===== config.mk =====
export PLATFORM = asap7
export DESIGN_NAME = lm_sm_sequencer
export DESIGN_NICKNAME = d
export VERILOG_FILES = /design/src/rtl/lm_sm_sequencer.sv
export SDC_FILE = /design/constraint.sdc
export NUM_CORES = 1
export LEC_CHECK = 0
export BUFFER_PORTS_ARGS = -buffer_cell BUFx2_ASAP7_75t_R
export CAP_MARGIN = 25
export CORE_ASPECT_RATIO = 1.1
export CORE_MARGIN = 2.5
export CORE_UTILIZATION = 50
export CORNER = TC
export DETAILED_ROUTE_END_ITERATION = 8
export HOLD_SLACK_MARGIN = 6.0
export PLACE_DENSITY = 0.77
export SLEW_MARGIN = 0
export SYNTH_ARGS = -nofsm -noshare
export SYNTH_HDL_FRONTEND = slang
export SYNTH_SLANG_ARGS = --single-unit

===== constraint.sdc =====
# times in ps, capacitances in fF
create_clock -name clk -period 225 [get_ports clk]
set_input_delay 0 -clock clk [delete_from_list [all_inputs] [get_ports clk]]
set_output_delay 0 -clock clk [all_outputs]
set_load 2 [all_outputs]

===== src/rtl/lm_sm_sequencer.sv =====
// Expands LM/SM multi-register instructions into one micro-op per selected register;
// all other instructions pass straight through with one cycle of latency.
module lm_sm_sequencer #(
    parameter logic [15:0] NOP_IR = 16'hE000
) (
    input  logic        clk,
    input  logic        reset,
    input  logic        in_valid,
    input  logic [15:0] in_ir,
    input  logic [15:0] in_pc,
    input  logic        stall,
    input  logic        flush,
    output logic        in_ready,
    output logic        hold_fetch,
    output logic        out_valid,
    output logic [15:0] out_ir,
    output logic [15:0] out_pc,
    output logic        first_multiple
);

    typedef enum logic {IDLE = 1'b0, SEQ = 1'b1} state_t;

    state_t      state_r, state_s;
    logic [7:0]  remaining_r, remaining_s;
    logic [3:0]  op_r, op_s;
    logic [2:0]  ra_r, ra_s;
    logic [15:0] pc_r, pc_s;
    logic        out_valid_r, out_valid_s;
    logic [15:0] out_ir_r, out_ir_s;
    logic [15:0] out_pc_r, out_pc_s;
    logic        first_r, first_s;

    logic        is_lmsm_s;
    logic [7:0]  mask_s;
    logic [2:0]  k_in_s, k_seq_s;
    logic [7:0]  rem_in_s, rem_seq_s;

    // Index of the least-significant set bit; 0 when no bit is set.
    function automatic logic [2:0] lowest_bit(input logic [7:0] m);
        lowest_bit = 3'd0;
        for (int i = 7; i >= 0; i--) begin
            if (m[i]) lowest_bit = 3'(i);
        end
    endfunction

    function automatic logic [7:0] clear_bit(input logic [7:0] m, input logic [2:0] k);
        clear_bit = m & ~(8'h01 << k);
    endfunction

    assign is_lmsm_s  = (in_ir[15:13] == 3'b011);
    assign mask_s     = in_ir[7:0];
    assign k_in_s     = lowest_bit(mask_s);
    assign rem_in_s   = clear_bit(mask_s, k_in_s);
    assign k_seq_s    = lowest_bit(remaining_r);
    assign rem_seq_s  = clear_bit(remaining_r, k_seq_s);

    assign in_ready       = !stall && !flush && (state_r == IDLE);
    assign hold_fetch     = (state_r == SEQ);
    assign out_valid      = out_valid_r;
    assign out_ir         = out_ir_r;
    assign out_pc         = out_pc_r;
    assign first_multiple = first_r;

    // Next-state and micro-op generation; flush beats stall beats new input.
    always_comb begin
        state_s     = state_r;
        remaining_s = remaining_r;
        op_s        = op_r;
        ra_s        = ra_r;
        pc_s        = pc_r;
        out_valid_s = out_valid_r;
        out_ir_s    = out_ir_r;
        out_pc_s    = out_pc_r;
        first_s     = first_r;
        if (flush) begin
            state_s     = IDLE;
            remaining_s = 8'h00;
            out_valid_s = 1'b0;
            first_s     = 1'b0;
        end else if (stall) begin
            state_s = state_r;
        end else if (state_r == SEQ) begin
            remaining_s = rem_seq_s;
            state_s     = (rem_seq_s != 8'h00) ? SEQ : IDLE;
            out_valid_s = 1'b1;
            out_ir_s    = {op_r, ra_r, k_seq_s, (rem_seq_s == 8'h00), 5'b00000};
            out_pc_s    = pc_r;
            first_s     = 1'b0;
        end else if (in_valid) begin
            out_valid_s = 1'b1;
            out_pc_s    = in_pc;
            if (is_lmsm_s && (mask_s != 8'h00)) begin
                op_s        = in_ir[15:12];
                ra_s        = in_ir[11:9];
                pc_s        = in_pc;
                remaining_s = rem_in_s;
                state_s     = (rem_in_s != 8'h00) ? SEQ : IDLE;
                out_ir_s    = {in_ir[15:12], in_ir[11:9], k_in_s, (rem_in_s == 8'h00), 5'b00000};
                first_s     = 1'b1;
            end else if (is_lmsm_s) begin
                out_ir_s = NOP_IR;
                first_s  = 1'b0;
            end else begin
                out_ir_s = in_ir;
                first_s  = 1'b0;
            end
        end else begin
            out_valid_s = 1'b0;
            first_s     = 1'b0;
        end
    end

    // State and output registers, cleared immediately by reset.
    always_ff @(posedge clk or negedge reset) begin
        if (!reset) begin
            state_r     <= IDLE;
            remaining_r <= 8'h00;
            op_r        <= 4'h0;
            ra_r        <= 3'd0;
            pc_r        <= 16'h0000;
            out_valid_r <= 1'b0;
            out_ir_r    <= 16'h0000;
            out_pc_r    <= 16'h0000;
            first_r     <= 1'b0;
        end else begin
            state_r     <= state_s;
            remaining_r <= remaining_s;
            op_r        <= op_s;
            ra_r        <= ra_s;
            pc_r        <= pc_s;
            out_valid_r <= out_valid_s;
            out_ir_r    <= out_ir_s;
            out_pc_r    <= out_pc_s;
            first_r     <= first_s;
        end
    end

endmodule


==> results of run 1 <==
stage by stage:
step | total power, W | setup WS (ps) | cells | hold slack, ps
after global routing | 0.0009872 | -19.25 | 735 | 4.900
after detailed placement | 0.0006665 | -8.369 | 589 | 19.94
after floorplan | 0.0005767 | -18.04 | 425 | -21.16
final | 0.0009570 | -14.46 | 735 | 8.810
after CTS | 0.0009213 | -10.42 | 716 | 6.119
after global placement | 0.0006615 | -7.208 | 589 | 19.74
critical path: stages, from the launching register on:
cell and delay (ps):
DFFASRHQNx1 81, AND3x1 30, AND2x2 23, OA21x2 25, AOI21x1 15, OR2x2 23
OA211x2 25
repair_timing:
action,4_1_cts,5_1_grt
setup buffers,6,10
hold buffers,103,7
pin swaps,4,11
endpoints found under the setup margin,47,55
endpoints found under the hold margin,115,7
gates cloned,3,3
resized for setup,19,44
state kept, by name, indices dropped and copies added (netlist names):
register        count
ra_r                3
op_r                4
out_pc             16
first_multiple      1
remaining_r         7
out_ir             16
out_valid           1
pc_r               16
hold_fetch          1
power groups by stage:
| stage | logic [W] | registers, W | clock network, W |
|---|---|---|---|
| 2_1_floorplan | 0.000169 | 0.000408 | 0 |
| 5_1_grt | 0.000330 | 0.000417 | 0.000240 |
| 6_report | 0.000314 | 0.000414 | 0.000229 |
| 4_1_cts | 0.000289 | 0.000405 | 0.000227 |
| 3_5_place_dp | 0.000252 | 0.000414 | 0 |
| 3_3_place_gp | 0.000249 | 0.000413 | 0 |
layout make-up:
type	count	area, um^2	area share (%)
Timing Repair Buffer	241	20.32	26.09
Inverter	54	2.464	3.162
Sequential cell	65	24.64	31.62
Tie cell	65	2.843	3.649
Tap cell	76	2.216	2.844
Multi-Input combinational cell	219	23.88	30.65
Clock buffer	14	1.458	1.871
Clock inverter	1	0.08748	0.1123
metal layers:
layer / wire [um] / vias to the layer above / part of all wire (%) / GRT usage [%]
M7: 0 / - / 0 / 0
M6: 0 / 0 / 0 / 0
M5: 57 / 0 / 3.9 / 2.205
M4: 181 / 49 / 13 / 2.980
M3: 755 / 338 / 52 / 14.81
M2: 451 / 2543 / 31 / 14.21
M1: - / 1742 / - / -
Yosys cell counts:
library cell | count | area (um^2)
AO21x1 | 34 | 2.974
AOI21x1 | 22 | 2.566
DFFASRHQNx1 | 65 | 24.64
OR4x1 | 3 | 0.3062
BUFx3 | 1 | 0.08748
BUFx2 | 20 | 1.458
OAI22x1 | 4 | 0.5832
OR2x2 | 6 | 0.5249
OAI21x1 | 8 | 0.9331
AO31x2 | 1 | 0.2333
OA211x2 | 25 | 2.916
AO22x1 | 5 | 0.6561
AND4x1 | 2 | 0.2041
INVx2 | 1 | 0.05832
OA22x2 | 1 | 0.1458
NOR2x1 | 23 | 2.012
INVx1 | 53 | 2.318
OA21x2 | 17 | 1.735
AOI211x1 | 1 | 0.1750
TIEHIx1 | 1 | 0.04374
AO221x1 | 7 | 1.021
OR3x1 | 8 | 0.6998
AND3x1 | 5 | 0.4374
MAJx2 | 1 | 0.1312
AND2x2 | 10 | 0.8748
AO32x2 | 1 | 0.1312
NAND2x1 | 31 | 2.712
AO32x1 | 2 | 0.2333
BUFx6f | 3 | 0.4374
cell families (layout without fill, tap and decap cells):
logic type / after synthesis / in the layout / synth area share (%)
other: 1 / 65 / 0.08535
flip-flops: 65 / 65 / 48.08
AO/OA/AOI/OAI: 128 / 130 / 27.91
AND/OR/NAND/NOR: 88 / 88 / 15.16
buffers and inverters: 78 / 310 / 8.506
adder cells (fa/ha/maj): 1 / 1 / 0.2560
layout by cell type, fill, tap and decap left out, types with 2 or more instances in the layout:
| cell | synthesis | layout |
|---|---|---|
| BUFx8 | 0 | 3 |
| AO21x1 | 34 | 33 |
| BUFx6f | 3 | 11 |
| AO221x1 | 7 | 7 |
| OR4x1 | 3 | 3 |
| BUFx4f | 0 | 2 |
| NAND2x1 | 31 | 29 |
| BUFx2 | 20 | 190 |
| TIEHIx1 | 1 | 65 |
| INVx1 | 53 | 52 |
| OR2x2 | 6 | 6 |
| BUFx10 | 0 | 2 |
| AND4x1 | 2 | 2 |
| NOR2x2 | 0 | 16 |
| OA21x2 | 17 | 19 |
| OAI22x1 | 4 | 4 |
| AO22x1 | 5 | 5 |
| AND3x1 | 5 | 4 |
| NAND2x2 | 0 | 2 |
| DFFASRHQNx1 | 65 | 65 |
| BUFx12f | 0 | 6 |
| OR3x1 | 8 | 8 |
| BUFx3 | 1 | 41 |
| AND2x2 | 10 | 5 |
| AND2x4 | 0 | 5 |
| AOI21x1 | 22 | 22 |
| OA211x2 | 25 | 25 |
| OAI21x1 | 8 | 8 |
| AO32x1 | 2 | 2 |
| NOR2x1 | 23 | 7 |
worst paths after layout:
kind                       slack, ps  cells after the start                     end
hold reg to reg                   54                      1     op_r[2]$_DFFE_PN0P_
max in group asynchronous        180                      6   out_ir[4]$_DFFE_PN0P_
setup / recovery                 -14                      6  hold_fetch$_DFFE_PN0P_
hold / removal                     9                      5    pc_r[13]$_DFFE_PN0P_
min in group clk                  10                      6  out_ir[13]$_DFFE_PN0P_
setup reg to reg                 -14                      6  hold_fetch$_DFFE_PN0P_
==> metrics.md, run 1 <==
| Metric | Value |
|---|---|
| Net Sw Frac | 32.96% |
| # DRC | 0 |
| Largest net degree at the start of global routing | 30 |
| Sw Pwr | 0.0003154 W |
| Post-layout net count | approximately 700 |
| Clock network fraction of design power | 23.9% |
| Leakage | 63.96 nW |
| Final setup viols | 45 |
| H-tree Lvls | 3 |
| Ant. Diodes | 0 |
| Tmin final | 239.5 ps |
| Gpl congestion | 0.5291 |
| Critical path origin | remaining_r[1]$_DFFE_PN0P_ |
| Worst-Skew Late Latency | ~63 ps |
| All-Layer GR Usage | 7.042% |
| Final WS setup | -14.46 ps |
| Yosys cell types | 29 |
| RSZ-0062 raised after global routing | yes |
| Worst ir drop on vdd | 6.007 mV |
| Vias | 4672 |
| Max-Cap Viols | 0 |
| Vias in the first global route | between 4000 and 5000 |
| Critical Path Start Type | flip-flop |
| IO Pins | 73 |
| Mapped Avg Cell Area | around 0.14 um^2 |
| Int Power | about 0.00064 W |
| Syn Inst Count | 361 |
| Area of the mapped netlist | 51.25 um^2 |
| TritonCTS clock tree | done |
| Peak Freq | 4176 MHz |
| Final wirelength | 1445 um |
| Congestion Overflow GR | 0 |
| 1st-iter DRT viols | 128 |
| Slew headroom | between 60% and 70% |
| Crit. End Element | flip-flop |
| Clock Tree Buf Depth | 2 |
| Post-DR wirelength/cell | just under 2 um |
| Routed Antenna Nets | 0 |
| FP Rows | 38 |
| Synth Register Bits | 65 |
| Die Wd | around 15 um |
| Post-layout util | 79.01% |
| Setup tns final | -213.7 ps |
| Final Max Tran Viols | 0 |
| Outcome | complete, but fails checks |
| Worst Path Max Fanout | 6 |
| Clock transition at path regs | approximately 31 ps |
| First-pass GRT wire length | 2109 um |
| Critical Path AT | 285 ps |
| Root Driver | BUFx2 |
| Pwr Density | 12280 mW/mm^2 |
| Final hold violation count | 0 |
| Initial Utilization | 51.97% |
| Worst r2r src | remaining_r[1]$_DFFE_PN0P_ |
| Fin crit share | 106.4% |
| Die area | 228.8 um^2 |
| Vias per cell | 6.356 |
| Fill count | 414 |
| Area Overhead vs Synth | 52.03% |
| Port bufs | 72 |
| Required time worst endpoint | 271 ps |
| Die Y | approximately 16 um |
| Worst slew pin tran | slightly below 100 ps |
| Area of the core | 98.62 um^2 |
| Share of layout cells above drive strength 1 | 51.90% |
| Combinational fraction of design power | 32.8% |
| Flop pwr share | 43.3% |
| HPWL after DPL | 919.4 um |
| Initial DRT Pass Iterations | 4 |
| Placement Cell Area | between 60 and 70 um^2 |
| Syn. warnings | 1 |
| Seq/Total Area, Yosys | between 40% and 50% |
| Failing checks | setup timing |
| Total CTS buffers | 9 |
| CTS sink cnt | 65 |
| Post-route cell area | 77.92 um^2 |
| HP Class | input pin to async pin |
| Crit Path Class | flip-flop to flip-flop |
| Worst Skew | 5.095 ps |
Note: power is estimated with default switching activity, not from simulation.
==> run 2, diff against run 1 <==
--- a/config.mk
+++ b/config.mk
@@ -8,12 +8,12 @@
 export BUFFER_PORTS_ARGS = -buffer_cell BUFx2_ASAP7_75t_R
 export CAP_MARGIN = 25
 export CORE_ASPECT_RATIO = 1.1
-export CORE_MARGIN = 2.5
 export CORE_UTILIZATION = 50
 export CORNER = TC
 export DETAILED_ROUTE_END_ITERATION = 8
 export HOLD_SLACK_MARGIN = 6.0
 export PLACE_DENSITY = 0.77
+export SETUP_SLACK_MARGIN = 10.0
 export SLEW_MARGIN = 0
 export SYNTH_ARGS = -nofsm -noshare
 export SYNTH_HDL_FRONTEND = slang
==> metrics.md, run 2 (synthesized netlist as in run 1, its figures left out) <==
| Metric | Value |
|---|---|
| Vias per cell | 6.370 |
| Share of layout cells above drive strength 1 | 52.84% |
| Max-Cap Viols | 0 |
| FP Rows | 39 |
| CTS sink cnt | 65 |
| Outcome | complete, but fails checks |
| Area Overhead vs Synth | 56.16% |
| Fin crit share | 105.2% |
| Net Sw Frac | 33.44% |
| Routed Antenna Nets | 0 |
| Critical Path Start Type | flip-flop |
| Sw Pwr | 0.0003253 W |
| Clock transition at path regs | approximately 34 ps |
| Final wirelength | 1424 um |
| Commonest non-fill, non-tap cells in the layout | BUFx2 (190), DFFASRHQNx1 (65), TIEHIx1 (65), INVx1 (51), BUFx3 (37) |
| Clock network fraction of design power | 24.4% |
| Most common cell after layout, fill and taps aside | BUFx2 |
| Post-DR wirelength/cell | roughly 1.9 um |
| Setup tns final | -277.9 ps |
| Worst Skew | 5.678 ps |
| Required time worst endpoint | 271 ps |
| Worst-Skew Late Latency | 64 ps |
| Total CTS buffers | 9 |
| RSZ-0062 raised after global routing | yes |
| Final WS setup | -11.60 ps |
| IO Pins | 73 |
| Post-layout util | between 70% and 80% |
| WL M2 | 438 um |
| Crit. End Element | flip-flop |
| Post-place setup slack | -8.957 ps |
| Port bufs | 72 |
| Ant. Diodes | 0 |
| Root Driver | BUFx2 |
| Tmin final | 236.6 ps |
| Peak Freq | 4227 MHz |
| WL M4 | 180 um |
| HPWL after DPL | 800.5 um |
| 1st-iter DRT viols | 121 |
| First-pass GRT wire length | 2196 um |
| H-tree Lvls | 3 |
| # DRC | 0 |
| Largest net degree at the start of global routing | 66 |
| Pwr Density | 12150 mW/mm^2 |
| Final setup viols | 50 |
| Combinational fraction of design power | between 30% and 40% |
| Failing checks | setup timing |
| Routed wl M3 | around 760 um |
| Flop pwr share | roughly 42% |
| HP Class | input pin to async pin |
| Die Wd | 11.65 um |
| All-Layer GR Usage | a little under an eighth |
| Power, Total | between 0.0009 and 0.001 W |
| Crit Path Class | flip-flop to flip-flop |
| Vias in the first global route | 4502 |
| Worst ir drop on vdd | 6.237 mV |
| Initial Utilization | 50.63% |
| Die Y | between 10 and 15 um |
| Worst Path Max Fanout | 6 |
| Slew headroom | 62.02% |
| Area of the core | 101.2 um^2 |
| Initial DRT Pass Iterations | 4 |
| Final Max Tran Viols | 0 |
| Congestion Overflow GR | 0 |
| Vias | 4765 |
| Int Power | about 0.00065 W |
| Worst slew pin tran | 121.5 ps |
| TritonCTS clock tree | done |
| Leakage | 68.43 nW |
| Gpl congestion | ~0.55 |
| Final hold violation count | 0 |
| Post-layout net count | 702 |
| Min Hold Slack | roughly 8.9 ps |
| Clock Tree Buf Depth | 2 |
| Reg2Reg Setup Slack | -12 ps |
| Critical Path AT | between 200 and 300 ps |
| Die area | approximately 150 um^2 |
==> run 2: changes by cell type in the layout (fill, tap and decap cells not counted), moves of 2 or more <==
| cell | change |
|---|---|
| BUFx6f | +6 |
| BUFx12f | +4 |
| NOR2x2 | -2 |
| NOR2x1 | +2 |
| BUFx3 | -4 |
| INVx5 | +2 |
==> run 2: layout make-up <==
cell class / count / area [um^2]
clock buffer: 13 / 1.385
clock inverter: 3 / 0.2479
fill: 404 / 21.18
inverter: 54 / 2.552
multi-input combinational: 220 / 23.94
sequential: 65 / 24.64
tap: 78 / 2.274
tie: 65 / 2.843
timing repair buffer: 249 / 22.05
timing repair inverter: 1 / 0.1021
==> run 2: power groups by stage <==
stage	combinational, W	sequential (W)	clock [W]
finish	0.000323	0.000412	0.000237
global route	0.000337	0.000416	0.000248
CTS	0.000308	0.000407	0.000237
detailed placement	0.000251	0.000413	0
global placement	0.000247	0.000412	0
floorplan	0.000170	0.000408	0
==> run 2: path summary, 6_finish.rpt <==
path / startpoint / to / cells past startpoint
max: hold_fetch$_DFFE_PN0P_ / op_r[0]$_DFFE_PN0P_ / 6
min: reset / out_pc[10]$_DFFE_PN0P_ / 6
max reg2reg: hold_fetch$_DFFE_PN0P_ / op_r[0]$_DFFE_PN0P_ / 6
min reg2reg: first_multiple$_DFFE_PN0P_ / first_multiple$_DFFE_PN0P_ / 1
max in group asynchronous: reset / out_pc[1]$_DFFE_PN0P_ / 6
min in group clk: in_ir[3] / out_ir[3]$_DFFE_PN0P_ / 5
==> run 2: what timing repair did <==
item                                    CTS  global route
setup buffers                            14             3
pin swaps                                15            10
endpoints found under the setup margin   65            66
gates cloned                             11             1
hold buffers                            110             2
endpoints found under the hold margin   126             2
==> run 2: critical path, stage by stage, from the launching register on <==
cell and delay (ps):
DFFASRHQNx1 71, BUFx3 24, AND2x4 20, AND3x4 41, BUFx12f 26, AND2x4 19, AO21x1 17
==> run 2: layer usage <==
layer | share of wire (%) | track usage (%) | vias up
M7 | 0 | 0 | -
M1 | - | - | 1765
M4 | 13 | 3.195 | 62
M2 | 31 | 24.34 | 2530
M3 | 53 | 25.46 | 408
M6 | 0 | 0 | 0
M5 | 3.0 | 3.630 | 0
==> run 2: stage by stage <==
stage,instances,instance area [um^2]
after floorplan,425,54.62
after global placement,592,63.82
after detailed placement,592,63.82
after CTS,743,78.56
after global routing,748,80.03
final,748,80.03
